===== config.mk =====
export PLATFORM = ihp-sg13g2
export DESIGN_NAME = id_ex_stage
export DESIGN_NICKNAME = d
export VERILOG_FILES = /design/src/rtl/id_ex_stage.sv
export SDC_FILE = /design/constraint.sdc
export NUM_CORES = 1
export LEC_CHECK = 0
export BUFFER_PORTS_ARGS = -buffer_cell sg13g2_buf_2
export CAP_MARGIN = 20
export CORE_AREA = 24 24 181 184
export CTS_CLUSTER_DIAMETER = 120
export DETAILED_ROUTE_END_ITERATION = 8
export DIE_AREA = 0 0 205 208
export PLACE_DENSITY = 0.85
export RECOVER_POWER = 100
export SLEW_MARGIN = 20
export SYNTH_ARGS = -nofsm -noshare
export SYNTH_HDL_FRONTEND = slang
export SYNTH_SLANG_ARGS = --single-unit
export TNS_END_PERCENT = 100

===== constraint.sdc =====
create_clock -name Clock -period 1.8 [get_ports Clock]
set_input_delay 0 -clock Clock [delete_from_list [all_inputs] [get_ports Clock]]
set_output_delay 0 -clock Clock [all_outputs]
set_load 0.005 [all_outputs]

===== src/rtl/id_ex_stage.sv =====
// id_ex_stage: ID/EX pipeline register with load-use and multi-cycle multiply hazard control
//
// Ports
//   Clock, Reset_n        rising-edge clock, asynchronous active-low reset
//   ID_WriteEnable        a valid instruction is present in ID
//   ID_Flush              kill the instruction currently in ID
//   ID_* (controls/data)  decoded control word, operands and register specifiers from decode
//   EX_* (controls/data)  registered copies of the ID_* control word and operands
//   EX_Valid              EX holds a real instruction rather than a bubble
//   EX_Advance            EX contents are final this cycle; the EX/MEM register must latch them
//   Stall                 hold PC and IF/ID this cycle (combinational)
module id_ex_stage #(
   parameter int MUL_CYCLES = 4,
   parameter int CNT_W      = 3
) (
   input  logic        Clock,
   input  logic        Reset_n,
   input  logic        ID_WriteEnable,
   input  logic        ID_Flush,
   input  logic        ID_RegWrite,
   input  logic        ID_AluSrc,
   input  logic        ID_MemWrite,
   input  logic        ID_MemRead,
   input  logic        ID_Branch,
   input  logic        ID_Jump,
   input  logic        ID_SignExt,
   input  logic [1:0]  ID_RegDest,
   input  logic [1:0]  ID_MemToReg,
   input  logic [1:0]  ID_ByteSel,
   input  logic [4:0]  ID_AluOp,
   input  logic [31:0] ID_ReadData1,
   input  logic [31:0] ID_ReadData2,
   input  logic [31:0] ID_Imm,
   input  logic [31:0] ID_PCPlus4,
   input  logic [4:0]  ID_Rs,
   input  logic [4:0]  ID_Rt,
   input  logic [4:0]  ID_Rd,
   output logic        EX_RegWrite,
   output logic        EX_AluSrc,
   output logic        EX_MemWrite,
   output logic        EX_MemRead,
   output logic        EX_Branch,
   output logic        EX_Jump,
   output logic        EX_SignExt,
   output logic [1:0]  EX_RegDest,
   output logic [1:0]  EX_MemToReg,
   output logic [1:0]  EX_ByteSel,
   output logic [4:0]  EX_AluOp,
   output logic [31:0] EX_ReadData1,
   output logic [31:0] EX_ReadData2,
   output logic [31:0] EX_Imm,
   output logic [31:0] EX_PCPlus4,
   output logic [4:0]  EX_Rs,
   output logic [4:0]  EX_Rt,
   output logic [4:0]  EX_Rd,
   output logic        EX_Valid,
   output logic        EX_Advance,
   output logic        Stall
);
   localparam int         W      = 161;
   localparam logic [4:0] MUL_OP = 5'b01100;

   typedef enum logic {RUN, MUL} state_t;

   state_t           r_state;
   logic [CNT_W-1:0] r_count;
   logic [W-1:0]     r_ex;
   logic             r_valid;
   logic [W-1:0]     w_id;
   logic             w_load_use;
   logic             w_final;
   logic             w_load;
   logic             w_mul;

   // The whole control word travels as one vector so bubble and load are single assignments.
   assign w_id = {ID_RegWrite, ID_AluSrc, ID_MemWrite, ID_MemRead, ID_Branch, ID_Jump, ID_SignExt,
                  ID_RegDest, ID_MemToReg, ID_ByteSel, ID_AluOp,
                  ID_ReadData1, ID_ReadData2, ID_Imm, ID_PCPlus4, ID_Rs, ID_Rt, ID_Rd};

   assign {EX_RegWrite, EX_AluSrc, EX_MemWrite, EX_MemRead, EX_Branch, EX_Jump, EX_SignExt,
           EX_RegDest, EX_MemToReg, EX_ByteSel, EX_AluOp,
           EX_ReadData1, EX_ReadData2, EX_Imm, EX_PCPlus4, EX_Rs, EX_Rt, EX_Rd} = r_ex;

   assign EX_Valid = r_valid;

   // A multiply sitting in EX is never a load, so the hazard is only looked for in RUN.
   assign w_load_use = (r_state == RUN) && r_valid && EX_MemRead && (EX_Rt != 5'd0) &&
                       ID_WriteEnable && ((EX_Rt == ID_Rs) || (EX_Rt == ID_Rt));

   // EX accepts new contents in RUN and on the last cycle of a multiply.
   assign w_final = (r_state == RUN) || (r_count == CNT_W'(1));
   assign w_load  = ID_WriteEnable && !ID_Flush && !w_load_use;
   assign w_mul   = w_load && (ID_AluOp == MUL_OP) && (MUL_CYCLES > 1);

   assign Stall      = (r_state == MUL) ? (r_count > CNT_W'(1)) : w_load_use;
   assign EX_Advance = (r_state == MUL) ? (r_count == CNT_W'(1)) : r_valid;

   always_ff @(posedge Clock or negedge Reset_n) begin
      if (!Reset_n) begin
         r_state <= RUN;
         r_count <= '0;
         r_ex    <= '0;
         r_valid <= 1'b0;
      end else if (w_final) begin
         r_ex    <= w_load ? w_id : '0;
         r_valid <= w_load;
         r_state <= w_mul ? MUL : RUN;
         r_count <= w_mul ? CNT_W'(MUL_CYCLES) : '0;
      end else begin
         r_count <= r_count - CNT_W'(1);
      end
   end
endmodule


===== ihp-sg13g2_excerpts/config.mk =====
# Excerpt of ihp-sg13g2/config.mk
# The design's config.mk overrides what is set with ?=.
export DONT_USE_CELLS += \
sg13g2_lgcp_1 \
sg13g2_sighold \
sg13g2_slgcp_1 \
sg13g2_dfrbp_2
export CORE_MARGIN ?= 17.5
export PLACE_DENSITY ?= 0.65
export MIN_ROUTING_LAYER    ?= Metal2
export MAX_ROUTING_LAYER    ?= Metal5

===== ihp-sg13g2_excerpts/tech.lef =====
# Excerpt of ihp-sg13g2/lef/sg13g2_tech.lef
LAYER Metal2
  TYPE ROUTING ;
  DIRECTION VERTICAL ;
  PITCH 0.48 ;
  WIDTH 0.20 ;
END Metal2
LAYER Metal3
  TYPE ROUTING ;
  DIRECTION HORIZONTAL ;
  PITCH 0.42 ;
  WIDTH 0.20 ;
END Metal3
LAYER Metal4
  TYPE ROUTING ;
  DIRECTION VERTICAL ;
  PITCH 0.48 ;
  WIDTH 0.20 ;
END Metal4
LAYER Metal5
  TYPE ROUTING ;
  DIRECTION HORIZONTAL ;
  PITCH 0.42 ;
  WIDTH 0.20 ;
END Metal5
# Excerpt of ihp-sg13g2/lef/sg13g2_stdcell.lef
SITE CoreSite
  CLASS CORE ;
  SIZE 0.48 BY 3.78 ;
END CoreSite

===== ihp-sg13g2_excerpts/setRC.tcl =====
# Excerpt of ihp-sg13g2/setRC.tcl
# kohm/um and pF/um, for estimates until the routed wires are extracted.
set_layer_rc -layer Metal2 -resistance 2.53519E-03 -capacitance 1.69121E-04
set_layer_rc -layer Metal3 -resistance 1.54329E-03 -capacitance 1.82832E-04
set_layer_rc -layer Metal4 -resistance 6.31424E-04 -capacitance 1.66454E-04
set_layer_rc -layer Metal5 -resistance 6.84051E-04 -capacitance 8.57431E-05
set_wire_rc -signal -resistance 2.07259E-03 -capacitance 1.73072E-04
set_wire_rc -clock -resistance 2.48603E-03 -capacitance 1.44812E-04

===== ihp-sg13g2_excerpts/cells.lib =====
/* Excerpt of the cell library that the flow read, with its values unchanged. Cells: for some kinds
   of gate, the type with the most total area after synthesis (run 1). It also covers part of the
   worst setup path after synthesis (run 1). Delay tables are given for some arcs of that path.
   Where several tables fit an arc's edges, the slowest sets its delay; tables that set no delay on
   this path are left out. Everything else is left out. */
/* ihp-sg13g2/lib/sg13g2_stdcell_typ_1p20V_25C.lib */
library (sg13g2_stdcell_typ_1p20V_25C) {
  delay_model : table_lookup;
  capacitive_load_unit (1,pf);
  leakage_power_unit : "1pW";
  time_unit : "1ns";
  voltage_unit : "1V";
  input_threshold_pct_fall : 50;
  input_threshold_pct_rise : 50;
  nom_temperature : 25;
  nom_voltage : 1.2;
  output_threshold_pct_fall : 50;
  output_threshold_pct_rise : 50;
  slew_lower_threshold_pct_fall : 20;
  slew_lower_threshold_pct_rise : 20;
  slew_upper_threshold_pct_fall : 80;
  slew_upper_threshold_pct_rise : 80;
  operating_conditions (sg13g2_stdcell_typ_1p20V_25C) {
    process : 1;
    temperature : 25;
    voltage : 1.2;
  }
  lu_table_template (TIMING_DELAY_7x7ds1) {
    variable_1 : input_net_transition;
    variable_2 : total_output_net_capacitance;
  }
  cell (sg13g2_buf_4) {
    area : 14.5152;
    pin (X) {
      direction : "output";
      function : "A";
      max_capacitance : 1.2;
      timing () {
        related_pin : "A";
        timing_sense : positive_unate;
        timing_type : combinational;
        cell_rise (TIMING_DELAY_7x7ds1) {
          index_1 ("0.0186, 0.0966, 0.174, 0.3294, 0.6408, 1.263, 2.5074");
          index_2 ("0.001, 0.0936, 0.156, 0.2592, 0.432, 0.72, 1.2");
          values ( \
            "0.0708627, 0.146472, 0.190494, 0.262318, 0.382614, 0.582578, 0.915767", \
            "0.112562, 0.189354, 0.233147, 0.305124, 0.425221, 0.625319, 0.958699", \
            "0.142069, 0.221334, 0.264958, 0.336668, 0.456993, 0.657009, 0.989728", \
            "0.186016, 0.270647, 0.313167, 0.384914, 0.504516, 0.704125, 1.03711", \
            "0.250398, 0.343617, 0.387176, 0.458528, 0.576566, 0.774763, 1.10751", \
            "0.343592, 0.452729, 0.497676, 0.567669, 0.685707, 0.882699, 1.21466", \
            "0.476174, 0.609273, 0.659483, 0.731131, 0.84833, 1.04444, 1.3752" \
          );
        }
      }
    }
    pin (A) {
      direction : "input";
      capacitance : 0.00370215;
      rise_capacitance : 0.0038592;
      fall_capacitance : 0.00354511;
    }
  }
  cell (sg13g2_dfrbpq_1) {
    area : 48.9888;
    cell_leakage_power : 510.516;
    pin (Q) {
      direction : "output";
      function : "IQ";
      max_capacitance : 0.3;
    }
    pin (CLK) {
      direction : "input";
      capacitance : 0.00276968;
      rise_capacitance : 0.00296935;
      fall_capacitance : 0.00253673;
    }
    pin (D) {
      direction : "input";
      capacitance : 0.00141962;
      rise_capacitance : 0.00140953;
      fall_capacitance : 0.00142972;
    }
    pin (RESET_B) {
      direction : "input";
      capacitance : 0.00508666;
      rise_capacitance : 0.00509659;
      fall_capacitance : 0.00507838;
    }
    ff (IQ,IQN) {
      clear : "RESET_B'";
      clocked_on : "CLK";
      next_state : "D";
    }
  }
  cell (sg13g2_inv_1) {
    area : 5.4432;
    cell_leakage_power : 63.0032;
    pin (Y) {
      direction : "output";
      function : "!(A)";
      max_capacitance : 0.3;
    }
    pin (A) {
      direction : "input";
      capacitance : 0.00286745;
      rise_capacitance : 0.0029192;
      fall_capacitance : 0.00281571;
    }
  }
  cell (sg13g2_nand2_1) {
    area : 7.2576;
    cell_leakage_power : 81.2456;
    pin (Y) {
      direction : "output";
      function : "!(A*B)";
      max_capacitance : 0.3;
    }
    pin (A) {
      direction : "input";
      capacitance : 0.00288593;
      rise_capacitance : 0.00292764;
      fall_capacitance : 0.00284422;
    }
    pin (B) {
      direction : "input";
      capacitance : 0.00297812;
      rise_capacitance : 0.00309603;
      fall_capacitance : 0.0028602;
    }
  }
  cell (sg13g2_o21ai_1) {
    area : 9.072;
    cell_leakage_power : 126.64;
    pin (Y) {
      direction : "output";
      function : "!((A1+A2)*B1)";
      max_capacitance : 0.3;
    }
    pin (A1) {
      direction : "input";
      capacitance : 0.00337155;
      rise_capacitance : 0.00346418;
      fall_capacitance : 0.00327892;
    }
    pin (A2) {
      direction : "input";
      capacitance : 0.0033406;
      rise_capacitance : 0.00352754;
      fall_capacitance : 0.00315366;
    }
    pin (B1) {
      direction : "input";
      capacitance : 0.00320963;
      rise_capacitance : 0.00329962;
      fall_capacitance : 0.00311964;
    }
  }
  cell (sg13g2_xor2_1) {
    area : 14.5152;
    pin (X) {
      direction : "output";
      function : "(A^B)";
      max_capacitance : 0.3;
      timing () {
        related_pin : "A";
        timing_sense : positive_unate;
        timing_type : combinational;
        when : "!B";
        cell_fall (TIMING_DELAY_7x7ds1) {
          index_1 ("0.0186, 0.0966, 0.174, 0.3294, 0.6408, 1.263, 2.5074");
          index_2 ("0.001, 0.0234, 0.039, 0.0648, 0.108, 0.18, 0.3");
          values ( \
            "0.0876569, 0.14919, 0.184604, 0.242274, 0.338195, 0.498148, 0.764441", \
            "0.116582, 0.179129, 0.214719, 0.272396, 0.368409, 0.528318, 0.794548", \
            "0.136023, 0.200303, 0.236138, 0.293985, 0.390034, 0.549977, 0.81617", \
            "0.163493, 0.231387, 0.267732, 0.325972, 0.422253, 0.582286, 0.848592", \
            "0.200369, 0.275194, 0.312101, 0.370525, 0.467085, 0.627113, 0.893646", \
            "0.24492, 0.331652, 0.371307, 0.431074, 0.527331, 0.686868, 0.953072", \
            "0.297372, 0.403567, 0.447461, 0.510673, 0.610219, 0.771022, 1.03849" \
          );
        }
      }
    }
    pin (A) {
      direction : "input";
      capacitance : 0.00574527;
      rise_capacitance : 0.00581365;
      fall_capacitance : 0.00567688;
    }
    pin (B) {
      direction : "input";
      capacitance : 0.00513561;
      rise_capacitance : 0.00521677;
      fall_capacitance : 0.00505445;
    }
  }
}

; After elaboration in Yosys (flattened, before gate mapping)
; Index checks and enable logic that the tools add are counted.
[word_totals]
register_bits = 166
latchBits = 0
ramBits = 0
romBits = 0
in_bits = 165
output_inout_bits = 164
word_cells = 30
mem_count = 0
[classes]
addsub = 1
multipliers = 0
div = 0
n_lt_le_gt_ge = 1
n_eq_ne = 4
n_shift = 0
mux = 6
bitwise = 1
n_reduce_logical = 13
[ops]
columns = cell, n
row1 = 161-bit 2-to-1 mux, 1
row2 = 5-bit == test, 2
row3 = 1-bit logical AND, 8
row4 = 3-bit 2-to-1 mux, 2
row5 = 5-bit by 4-bit == test with 1-bit output (second input constant), 1
row6 = 5-bit nonzero test, 1
row7 = 3-bit by 1-bit == test with 1-bit output (second input constant), 1
row8 = 3-bit by 1-bit > comparator with 1-bit output (second input constant), 1
row9 = 1-bit 2-to-1 mux, 3
row10 = 3-bit by 1-bit subtractor with 3-bit output (second input constant), 1
row11 = 1-bit logical NOT, 2
row12 = 1-bit logical OR, 2
row13 = 1-bit NOT, 1

; Logic depth before layout (Yosys ltp)
; Gate-level depths: netlist (run 1).
[depth]
depth_word = 11
ltp_mapped = 9

; Worst setup path after synthesis (run 1)
; Ideal clock, no wire load.
[synth_timing]
path_type = register to register
start = register r_ex[8]
end = register r_ex[100]
arrival_ns = 0.978
t_required_ns = 1.679
setup_slack_ns = 0.701
path_stages_with_launch = 9
path_buffers = 3
cell_sequence = dfrbpq_1 > xor2_1 > nor3_1 > a22oi_1 > o21ai_1 > buf_4 > buf_16 > buf_8 > o21ai_1
[synth_via]
elab_chain_cells = 7
[synth_lines]
columns = element, line_no
row1 = start: declaration, 67  ; logic [W-1:0] r_ex;
row2 = start signal: assignment, 105  ; r_ex <= w_load ? w_id : '0;
row3 = 5-bit nonzero test, 87  ; assign w_load_use = (r_state == RUN) && r_valid && EX_MemRead && (EX_Rt != 5'd0) &&
row4 = 1-bit logical AND (2 in series), 87
row5 = 1-bit logical AND *, 88  ; ID_WriteEnable && ((EX_Rt == ID_Rs) || (EX_Rt == ID_Rt));
row6 = 1-bit logical NOT *, 92  ; assign w_load = ID_WriteEnable && !ID_Flush && !w_load_use;
row7 = 1-bit logical AND *, 92
row8 = 161-bit 2-to-1 mux *, 105
; Every way passes the cells marked *; elsewhere a longest branch is shown, timed or not.
; A chain may end at the register's enable or synchronous reset.

; Final worst setup path (run 1)
[layout_timing]
start = register r_ex[9]
end = register r_ex[137]
; The elaborated chain is that of the path after synthesis.

; Cells and area after synthesis (run 1), for the excerpt's cell types
[synth_cell_usage]
columns = cell, n, total_area_um2
row1 = dfrbpq_1, 166, 8132.1
row2 = o21ai_1, 166, 1506.0
row3 = nand2_1, 162, 1175.7
row4 = inv_1, 163, 887.2
row5 = xor2_1, 12, 174.2
row6 = buf_4, 10, 145.2
row7 = types not in the excerpt (17), 47, 562.4
row8 = total, 726, 12582.8

; Worst setup path after synthesis (run 1), arc by arc
; Ideal clock, no wire load.
[synth_path_start]
path_type = register to register
launch_clock_arrival_ns = 0.0000
[synth_arcs]
columns = cell, pins, edges, input_transition_ns, load_cap_pF, arc_delay_ns, out_arrival_ns
row1 = dfrbpq_1, CLK to Q, rise to fall, 0.0000, 0.0225, 0.1979, 0.1979
row2 = xor2_1, A to X, fall to fall, 0.0761, 0.0030, 0.1147, 0.3125
row3 = nor3_1, A to Y, fall to rise, 0.0477, 0.0031, 0.1048, 0.4174
row4 = a22oi_1, A1 to Y, rise to fall, 0.0823, 0.0064, 0.0951, 0.5124
row5 = o21ai_1, A1 to Y, fall to rise, 0.0721, 0.0039, 0.1068, 0.6192
row6 = buf_4, A to X, rise to rise, 0.0806, 0.0482, 0.1430, 0.7622
row7 = buf_16, A to X, rise to rise, 0.0655, 0.0767, 0.0938, 0.8560
row8 = buf_8, A to X, rise to rise, 0.0348, 0.0353, 0.0772, 0.9332
row9 = o21ai_1, A2 to Y, rise to fall, 0.0316, 0.0014, 0.0450, 0.9782
[synth_path_end]
arrival_ns = 0.9782
t_required_ns = 1.6789
setup_slack_ns = 0.7007

==> results.md, run 1 <==
- Area Growth Syn to Fin: 56.9%
- PortBufs: 328
- Core Region: 24,300 µm²
- Synth Cell Area: 12,600 µm²
- Final Hold Fails: 0
- DIE WIDTH: between 200 and 250 µm
- Slew headroom: a little under 90%
- Vias/cell: between 6 and 7
- Syn Inst Count: about 730
- RSZ-0062 raised after global routing: no
- Failing checks: max-fanout violations
- Ant diodes: 0
- Post-DP HPWL: 27,200 µm
- Unique masters post-synth: 23
- Crit-path max FO: 6
- Worst Hold Class: in -> async
- Max Clk Rate: around 600 MHz
- Final slew viol count: 0
- Pins over their fanout limit: 1
- Starting DRT DRC Count: roughly 820
- Tapcell count: 0
- Max Cap Violations: 0
- Setup Skew: around 0.014 ns
- Grt ovf: 0
- Root Buffer Master: buf_8
- Initial antenna violation count: 0
- CTS Buf Count: 49
- Drt drc: 0
- Clk Latency, worst-skew pair: between 0.3 and 0.4 ns
- Worst Hold Slack: roughly 0.16 ns
- Total Routing Usage GR: approximately 14%
- First-pass GRT wire length: around 67,000 µm
- Rows: just over 40
- Synth Warn #: 1
- Die area: about 43,000 µm²
- Mapped Nets: 891
- Final min period: around 1.7 ns
- Via count: between 8,000 and 9,000
- Die Span Y: 208 µm
- Crit. End Element: register
- Crit Path Class: reg -> reg
- # IOs: between 300 and 400
- CTS tree: built
- Antenna viol nets, final: 0
- Critical path arrival: between 1.5 and 2 ns
- Synthesis-stage register bit count: between 150 and 200
- Peak supply drop: 0.00535 V
- Initial Util: 51.7%
- Seq/Total Area, Yosys: between 60% and 70%
- Worst EP required: between 2 and 2.5 ns
- Mean Syn Cell Area: about 17 µm²
- Layout Nets: 1,492
- Status: finished, violations left
- Setup TNS: 0 ns
- CTS HTree Levels: 5
- Reg clk slew, reported paths: around 0.03 ns
- Wire per inst: around 35 µm
- Share of cells above drive strength 1: between 15 and 20%
- CTS Sinks: 166
- Worst-Margin Slew: about 0.29 ns
- Routability cong.: approximately 0.61
- Crit start category: register
- Drt total wl: about 47,000 µm
- Cell Pwr Density: approximately 570 nW/µm²
- Vias in the first global route: 7,883
- Leakage Power: approximately 500 nW
- # setup viols final: 0
- 1st-pass router iterations: 5
- CTS max path bufs: 3
- Largest net degree at the start of global routing: 17
- Crit share post-route: 92.8%
[cells by family after synthesis]
group           synth area share, %
flops                          64.6
compound gates                 12.3
buf+inv                        11.1
simple gates                   10.6
xor+xnor                       1.38
[cells in the mapped netlist, drive strengths merged]
master	n	area share, %
a21o	1	0.10
a22oi	1	0.086
a21oi	2	0.14
nor4	1	0.087
nor3	3	0.27
inv	164	7.1
dfrbpq	166	65
o21ai	166	12
or2	1	0.072
xor2	12	1.4
nand2	162	9.3
and4	1	0.12
buf	36	4.0
nand3	1	0.072
nor2	8	0.49
or4	1	0.12
[per-stage QoR]
step	total power [mW]	instance area [µm²]	instances	setup slack [ns]	util (%)
after global placement	6.98	15800	1107	0.408	64.8
after CTS	11.1	20000	1330	0.183	82.4
after floorplan	6.30	12600	726	0.701	-
final	11.2	19700	1331	0.129	81.2
after global routing	11.5	19700	1331	0.00790	81.2
after detailed placement	7.02	15800	1109	0.198	64.9
[report_power, final]
part	internal [mW]	total (mW)	switching (mW)
clock	2.64	3.88	1.24
sequential	5.58	5.76	0.188
combinational	0.659	1.52	0.862
total	8.88	11.2	2.29
[flip-flops by register name, summed over array words and instances, names as in the netlist]
register	count
EX_Valid	1
r_count	3
r_state	1
r_ex	161
[cell type report]
class,count,area (µm²)
inverters,164,894
repair buffers,586,6130
fillers,815,4580
flip-flops and latches,166,8130
clock inverters,6,32.7
multi-input cells,360,3050
clock buffers,49,1500
[final timing paths]
check                             endpoint  cells after the start            from  slack (ns)
worst max-delay path             r_ex[137]                      9         r_ex[9]        0.13
worst min-delay path              r_ex[53]                      2         Reset_n        0.16
worst max register to register   r_ex[137]                      9         r_ex[9]        0.13
worst min register to register    r_ex[37]                      2        r_ex[37]        0.28
max in group asynchronous         r_ex[20]                      4         Reset_n        0.95
min in group Clock              r_count[2]                      5  ID_WriteEnable        0.16
[cell usage in the layout, fill, tap and decap left out, types with 2 or more instances in the layout]
cell type      synthesis  final
a21oi_1                2      2
buf_1                 16    240
buf_16                 1     16
buf_2                  1    176
buf_4                 10      2
buf_8                  8     35
dfrbpq_1             166    166
dlygate4sd3_1          0    166
inv_1                163    169
nand2_1              162    162
nor2_1                 7      7
nor3_1                 2      2
o21ai_1              166    166
xor2_1                12     12
[worst max-delay path, cell delays in order (launching register included)]
cell and delay (ns):
dfrbpq_1 0.26, xor2_1 0.14, nor3_1 0.14, a22oi_1 0.14, o21ai_1 0.19, buf_1 0.13, buf_8 0.09, buf_1 0.14
buf_1 0.19, o21ai_1 0.13
[timing repair]
item                                    CTS  global route
hold buffers                            166             0
hold endpoints to repair                163             0
setup buffers                             0             1
resized for setup                         0             2
endpoints found under the setup margin    0            19
[routing by layer]
layer   wire, µm  vias up  global-route usage [%]
Metal5       134        -                       0
Metal4      4510       14                    2.29
Metal3     18700      588                    20.1
Metal2     23800     3916                    38.0
Metal1         -     3567                       -
Note: power is estimated with default switching activity, not from simulation.
==> inputs of run 2 (changes only) <==
- BUFFER_PORTS_ARGS: -buffer_cell sg13g2_buf_2 -> -buffer_cell sg13g2_buf_1
==> run 2 against run 1 <==
  * The flow still finishes with violations (max-fanout violations)
  * Wire length is 7.3% lower
  * Worst hold slack worse by 0.060 ns
  * Maximum frequency is 6.0% higher
  * Clock skew is 0.0042 ns lower
  * Count of clock-buffer cells in the layout stayed put
  * Die area stayed put
  * Utilization is 1.6 points lower
  * Highest routed layer unchanged
==> results.md, run 2 (synthesis results as in run 1) <==
- Die Span Y: 208 µm (unchanged)
- WHS Path Cells: 5
- Hold Path Sink: r_state
- Initial antenna violation count: 0 (unchanged)
- Status: finished, violations left (unchanged)
- Final cell count without fillers: 1,330 (was 1,331)
- Crit share post-route: 87.6% (was 92.8%)
- Top Registers: r_ex x161, r_count x3 (unchanged)
- Largest net degree at the start of global routing: 17 (unchanged)
- Vias/cell: 5.91 (was 6.07)
- # setup viols final: 0 (unchanged)
- Metal4 WL: 3450 µm (was 4510 µm)
- Pins over their fanout limit: 1 (unchanged)
- Largest register FFs: 161 (unchanged)
- Reg clk slew, reported paths: 0.03 ns (about the same)
- Wl on Metal2: 22,400 µm (was 23,800 µm)
- Hold_sp: ID_WriteEnable
- Setup TNS: 0 ns (unchanged)
- CP peak stage delay: 0.22 ns (was 0.26 ns)
- Routability cong.: 0.616 (was 0.609)
- Fillers: 788 (was 815)
- Area Growth Syn to Fin: 53.8% (was 56.9%)
- Metal3 routed WL: 17,900 µm (was 18,700 µm)
- Layout Nets: 1,491 (was 1,492)
- Antenna viol nets, final: 0 (unchanged)
- CTS Sinks: 166 (unchanged)
- Post-CTS Hold Fix Bufs: 163 (was 166)
- CTS tree: built (unchanged)
- Worst Hold Slack: 0.102 ns (was 0.162 ns)
- Worst-Margin Slew: 0.301 ns (was 0.294 ns)
- Root Buffer Master: buf_8 (unchanged)
- Combinational power share: 12.8% (was 13.6%)
- DIE WIDTH: 205 µm (unchanged)
- Peak supply drop: 0.0137 V (was 0.00535 V)
- # IOs: 329 (unchanged)
- Vias in the first global route: 7,750 (was 7,883)
- Largest Register: r_ex (unchanged)
- R2r startpoint: r_ex[9] (unchanged)
- Crit start category: register (unchanged)
- Grt ovf: 0 (unchanged)
- Crit path cell chain: xor2_1 > nor3_1 > a22oi_1 > o21ai_1 > buf_1 > buf_1 > buf_1 > o21ai_1 (was xor2_1 > nor3_1 > a22oi_1 > o21ai_1 > buf_1 > buf_8 > buf_1 > buf_1 > o21ai_1)
- Max Clk Rate: 634 MHz (was 598 MHz)
- PortBufs: 328 (unchanged)
- Tapcell count: 0 (unchanged)
- Initial Util: 51.7% (unchanged)
- Crit. End Element: register (unchanged)
- Die area: 42,600 µm² (unchanged)
- Most used cell, CP: buf_1 (unchanged)
- Leakage Power: 519 nW (was 500 nW)
- 1st-pass router iterations: 5 (unchanged)
- Drt drc: 0 (unchanged)
- Max Cap Violations: 0 (unchanged)
- Final min period: 1.58 ns (was 1.67 ns)
- Clock share of power: 35.2% (was 34.8%)
- Failing checks: max-fanout violations (unchanged)
- Worst Hold Class: in -> reg (was in -> async)
- Post-CTS setup buffer count: 0 (unchanged)
- Highest-count cells in the layout ignoring fill and taps: buf_1 (418), inv_1 (170), dfrbpq_1 (166), o21ai_1 (166), dlygate4sd3_1 (163) (was buf_1 (240), buf_2 (176), inv_1 (169))
- Drt total wl: 43,700 µm (was 47,200 µm)
- RSZ-0062 raised after global routing: no (unchanged)
- Most common cell after layout, fill and taps aside: buf_1 (unchanged)
- Cell count after placement: 1,112 (was 1,109)
- Final setup margin: 0.224 ns (was 0.129 ns)
- Internal: 8.82 mW (was 8.88 mW)
- Net Switching: 2.24 mW (was 2.29 mW)
- Reg2Reg Setup Slack: 0.22 ns (was 0.13 ns)
- Final slew viol count: 0 (unchanged)
- Max layer used: Metal5 (unchanged)
- Crit Path Class: reg -> reg (unchanged)
- Cell Pwr Density: 572 nW/µm² (was 566 nW/µm²)
- Worst EP required: 2.04 ns (was 2.03 ns)
- Total Routing Usage GR: 13.5% (was 14.5%)
- Starting DRT DRC Count: 791 (was 815)
- CTS HTree Levels: 5 (unchanged)
- CTS max path bufs: 3 (unchanged)
- Slew headroom: 88.0% (was 88.3%)
- Sw Share: 20.2% (was 20.5%)
- Critical path arrival: 1.81 ns (was 1.90 ns)
- Setup Skew: 0.00963 ns (was 0.0138 ns)
- Tot Pwr: 11.1 mW (was 11.2 mW)
- CTS Buf Count: 49 (unchanged)
- Ant diodes: 0 (unchanged)
- Sequential share of power: 52.0% (was 51.6%)
- Post-CTS sizing: 0 (unchanged)
- First-pass GRT wire length: 63,000 µm (was 67,000 µm)
- DP Worst Slack: 0.380 ns (was 0.198 ns)
- R2R cell count: 8 (was 9)
- Wire per inst: 32.9 µm (was 35.4 µm)
- Post-DP HPWL: 26,800 µm (was 27,200 µm)
- Clk Latency, worst-skew pair: 0.37 ns (was 0.38 ns)
- Rows: 41 (unchanged)
- Via count: 7,862 (was 8,085)
- Share of cells above drive strength 1: 4.06% (was 17.4%)
- R2R Path End: r_ex[67] (was r_ex[137])
- Slowest library cell on the worst path: dfrbpq_1 (unchanged)
- Final Hold Fails: 0 (unchanged)
- Core Region: 24,300 µm² (unchanged)
- Crit-path max FO: 8 (was 6)
[run 2: per-layer routing]
layer,up-vias,track usage (%)
Metal4,4,1.44
Metal5,-,0
Metal2,3818,35.8
Metal3,483,18.9
Metal1,3557,-
[run 2: power by group through the flow]
stage	Combinational [mW]	Clock, mW	Sequential (mW)
4_1_cts	1.35	3.86	5.73
3_5_place_dp	1.12	0	5.77
5_1_grt	1.54	4.07	5.77
2_1_floorplan	0.545	0	5.76
6_report	1.42	3.89	5.75
3_3_place_gp	1.09	0	5.75
[run 2: layout make-up]
cell class,instances,area (µm²),share of cell area (%)
clock buffers,49,1500,7.77
inverters,164,893,4.61
multi-input cells,360,3040,15.7
flip-flops and latches,166,8130,42.0
clock inverters,6,32.7,0.169
repair buffers,585,5750,29.7
[run 2: worst max path at each step]
stage,from,endpoint,depth (start not counted)
5_1_grt,r_count[1],r_ex[64],8
4_1_cts,r_count[1],r_ex[108],7
6_report,r_ex[9],r_ex[67],8
3_3_place_gp,r_count[1],r_ex[106],7
2_1_floorplan,r_ex[8],r_ex[100],8
3_5_place_dp,r_count[1],r_ex[108],7
[run 2: critical path, delay by kind of cell, from the launching register on]
family / cells / cell delay (ns)
AOI/OAI and AO/OA: 3 / 0.36
and+or+nand+nor: 1 / 0.11
DFF: 1 / 0.22
xor gates and xnor gates: 1 / 0.13
buffers and inverters: 3 / 0.62
[run 2: metrics by stage]
stage | util, % | area (µm²)
floorplan | - | 12600
global placement | 62.5 | 15200
detailed placement | 62.5 | 15200
CTS | 79.7 | 19400
global route | 79.6 | 19400
finish | 79.6 | 19400
==> inputs of run 3 (changes only) <==
==> constraint.sdc (replaced) <==
create_clock -name Clock -period 1.8 [get_ports Clock]
set_input_delay 0.27 -clock Clock [delete_from_list [all_inputs] [get_ports Clock]]
set_output_delay 0.27 -clock Clock [all_outputs]
set_load 0.005 [all_outputs]
==> run 3 against run 2 <==
  * The flow still finishes with violations (max-fanout violations)
  * Largest cell class unchanged
  * Critical path type is now reg -> out
  * Highest routed layer unchanged
  * Clock power fell by 2%
  * Die area did not move
  * Register-to-register slack barely moved
  * Non-clock buffer count fell by 160
  * Cell count fell by 12%
  * Maximum frequency fell by 5.1%
  * Wire length fell by 26%
  * Count of clock-buffer cells in the layout did not move
  * Worst setup slack got worse by 0.084 ns
  * Sequential power barely moved
==> results.md, run 3 (synthesis results as in run 1) <==
- Status: finished, violations left (unchanged)
- Failing checks: max-fanout violations (unchanged)
- Post-DP HPWL: 26,400 µm (was 26,800 µm)
- Rows: 41 (unchanged)
- Worst EP required: 1.53 ns (was 2.04 ns)
- Setup TNS: 0 ns (unchanged)
- Design Area, Final: 16,700 µm² (was 19,400 µm²)
- Finished Core Util: 68.7% (was 79.6%)
- Reg clk slew, reported paths: 0.03 ns (about the same)
- Post-CTS Hold Fix Bufs: 0 (was 163)
- CTS HTree Levels: 5 (unchanged)
- Total Routing Usage GR: 9.93% (was 13.5%)
- Layout Nets: 1,331 (was 1,491)
- Ant diodes: 0 (unchanged)
- Cell Pwr Density: 638 nW/µm² (was 572 nW/µm²)
- Vias in the first global route: 6,419 (was 7,750)
- CTS Buf Count: 49 (unchanged)
- DP Area: 15,200 µm² (about the same)
- Crit Path Class: reg -> out (was reg -> reg)
- Crit path cell chain: xor2_1 > nor3_1 > a22oi_1 > nor2_1 > or2_1 > buf_1 (was xor2_1 > nor3_1 > a22oi_1 > o21ai_1 > buf_1 > buf_1 > buf_1 > o21ai_1)
- Max Clk Rate: 602 MHz (was 634 MHz)
- Grt ovf: 0 (unchanged)
- Initial Util: 51.7% (unchanged)
- PortBufs: 328 (unchanged)
- Wire per inst: 27.5 µm (was 32.9 µm)
- Crit start category: register (unchanged)
- Setup Skew: 0.00717 ns (was 0.00963 ns)
- Leakage Power: 591 nW (was 519 nW)
- # setup viols final: 0 (unchanged)
- Via count: 6,131 (was 7,862)
- CP peak stage delay: 0.23 ns (was 0.22 ns)
- Drt drc: 0 (unchanged)
- Routability cong.: 0.615 (was 0.616)
- 1st-pass router iterations: 4 (was 5)
- Vias/cell: 5.24 (was 5.91)
- Root Buffer Master: buf_8 (unchanged)
- Final slew viol count: 0 (unchanged)
- Initial antenna violation count: 0 (unchanged)
- Hold_sp: ID_ReadData1[13] (was ID_WriteEnable)
- DP Worst Slack: 0.210 ns (was 0.380 ns)
- Final setup margin: 0.140 ns (was 0.224 ns)
- Largest register FFs: 161 (unchanged)
- Die Span Y: 208 µm (unchanged)
- Most common cell after layout, fill and taps aside: buf_1 (unchanged)
- Slowest library cell on the worst path: dfrbpq_1 (unchanged)
- R2R Path End: r_ex[64] (was r_ex[67])
- Final cell count without fillers: 1,170 (was 1,330)
- Crit share post-route: 92.2% (was 87.6%)
- # IOs: 329 (unchanged)
- Reg2Reg Setup Slack: 0.21 ns (was 0.22 ns)
- Drt total wl: 32,200 µm (was 43,700 µm)
- Antenna viol nets, final: 0 (unchanged)
- Final min period: 1.66 ns (was 1.58 ns)
- First-pass GRT wire length: 46,900 µm (was 63,000 µm)
- DIE WIDTH: 205 µm (unchanged)
- Largest net degree at the start of global routing: 17 (unchanged)
- Peak supply drop: 0.00664 V (was 0.0137 V)
- Slew headroom: 87.5% (was 88.0%)
- R2r startpoint: r_ex[7] (was r_ex[9])
- Crit-path max FO: 5 (was 8)
- Largest Register: r_ex (unchanged)
- R2R cell count: 8 (unchanged)
- Worst Hold Class: in -> reg (unchanged)
- Fillers: 1,120 (was 788)
- Starting DRT DRC Count: 296 (was 791)
- Clk Latency, worst-skew pair: 0.37 ns (about the same)
- Largest delay share family, worst path: simple AND/OR/NAND/NOR gates (was buffers and inverters)
- Crit. End Element: primary output (was register)
- Post-CTS sizing: 0 (unchanged)
- WP buf/inv: 1 (was 3)
- CTS max path bufs: 3 (unchanged)
- CTS tree: built (unchanged)
- Max Cap Violations: 0 (unchanged)
- Worst Hold Slack: 0.0670 ns (was 0.102 ns)
- Critical path arrival: 1.39 ns (was 1.81 ns)
- Tapcell count: 0 (unchanged)
- Share of cells above drive strength 1: 4.44% (was 4.06%)
- Final Hold Fails: 0 (unchanged)
- Hold Path Sink: r_ex[124] (was r_state)
- Cell count after placement: 1,115 (was 1,112)
- CTS Sinks: 166 (unchanged)
- Highest-count cells in the layout ignoring fill and taps: buf_1 (424), inv_1 (170), dfrbpq_1 (166), o21ai_1 (166), nand2_1 (162) (was buf_1 (418), inv_1 (170), dfrbpq_1 (166), o21ai_1 (166), dlygate4sd3_1 (163))
- Post-CTS setup buffer count: 0 (unchanged)
- Worst-Margin Slew: 0.314 ns (was 0.301 ns)
- Core Region: 24,300 µm² (unchanged)
- WHS Path Cells: 3 (was 5)
- Tot Pwr: 10.7 mW (was 11.1 mW)
- Pins over their fanout limit: 1 (unchanged)
- RSZ-0062 raised after global routing: no (unchanged)
- Die area: 42,600 µm² (unchanged)
- Area Growth Syn to Fin: 32.8% (was 53.8%)
- Top Registers: r_ex x161, r_count x3 (unchanged)
run 3: cell types whose count changed in the layout (fill, tap and decap cells not counted):
cell	delta
nor3_1	-1
nor3_2	+1
dlygate4sd3_1	-163
buf_1	+6
buf_2	-3
run 3: final cells by class:
class | count | area (µm²) | area share, %
sequential | 166 | 8130 | 48.7
timing repair buffer | 425 | 3100 | 18.6
multi-input combinational | 360 | 3050 | 18.3
clock buffer | 49 | 1500 | 9.00
inverter | 164 | 893 | 5.34
clock inverter | 6 | 32.7 | 0.195
run 3: worst max-delay path by stage:
stage	startpoint	end	slack, ns	depth (start not counted)
floorplan	ID_Rs[4]	r_ex[100]	0.66	8
global placement	ID_Rs[4]	r_ex[133]	0.27	9
detailed placement	ID_Rt[2]	r_ex[25]	0.21	9
CTS	r_ex[7]	Stall	0.12	6
global route	r_ex[7]	Stall	0.002	6
finish	r_ex[7]	Stall	0.14	6
run 3: worst register-to-register path, delay by kind of cell, from the launching register on:
family                 cells  stage delay, ns
buffers and inverters      3            0.54
flip-flops                 1            0.23
XOR/XNOR                   1            0.14
AND/OR/NAND/NOR            1            0.16
AO/OA/AOI/OAI              3            0.40
run 3: per-layer routing:
metal	track usage, %	share of wire (%)	vias up	wire length [µm]
Metal1	-	-	3243	-
Metal2	23.9	51	2772	16400
Metal3	16.6	47	114	15200
Metal4	0.0737	2.1	2	680
Metal5	0	0.0062	-	2
run 3: power by group:
| group | switching (mW) | total [mW] | internal, mW |
|---|---|---|---|
| Sequential | 0.154 | 5.73 | 5.58 |
| Combinational | 0.703 | 1.11 | 0.405 |
| Clock | 1.18 | 3.82 | 2.64 |
| Total | 2.04 | 10.7 | 8.63 |
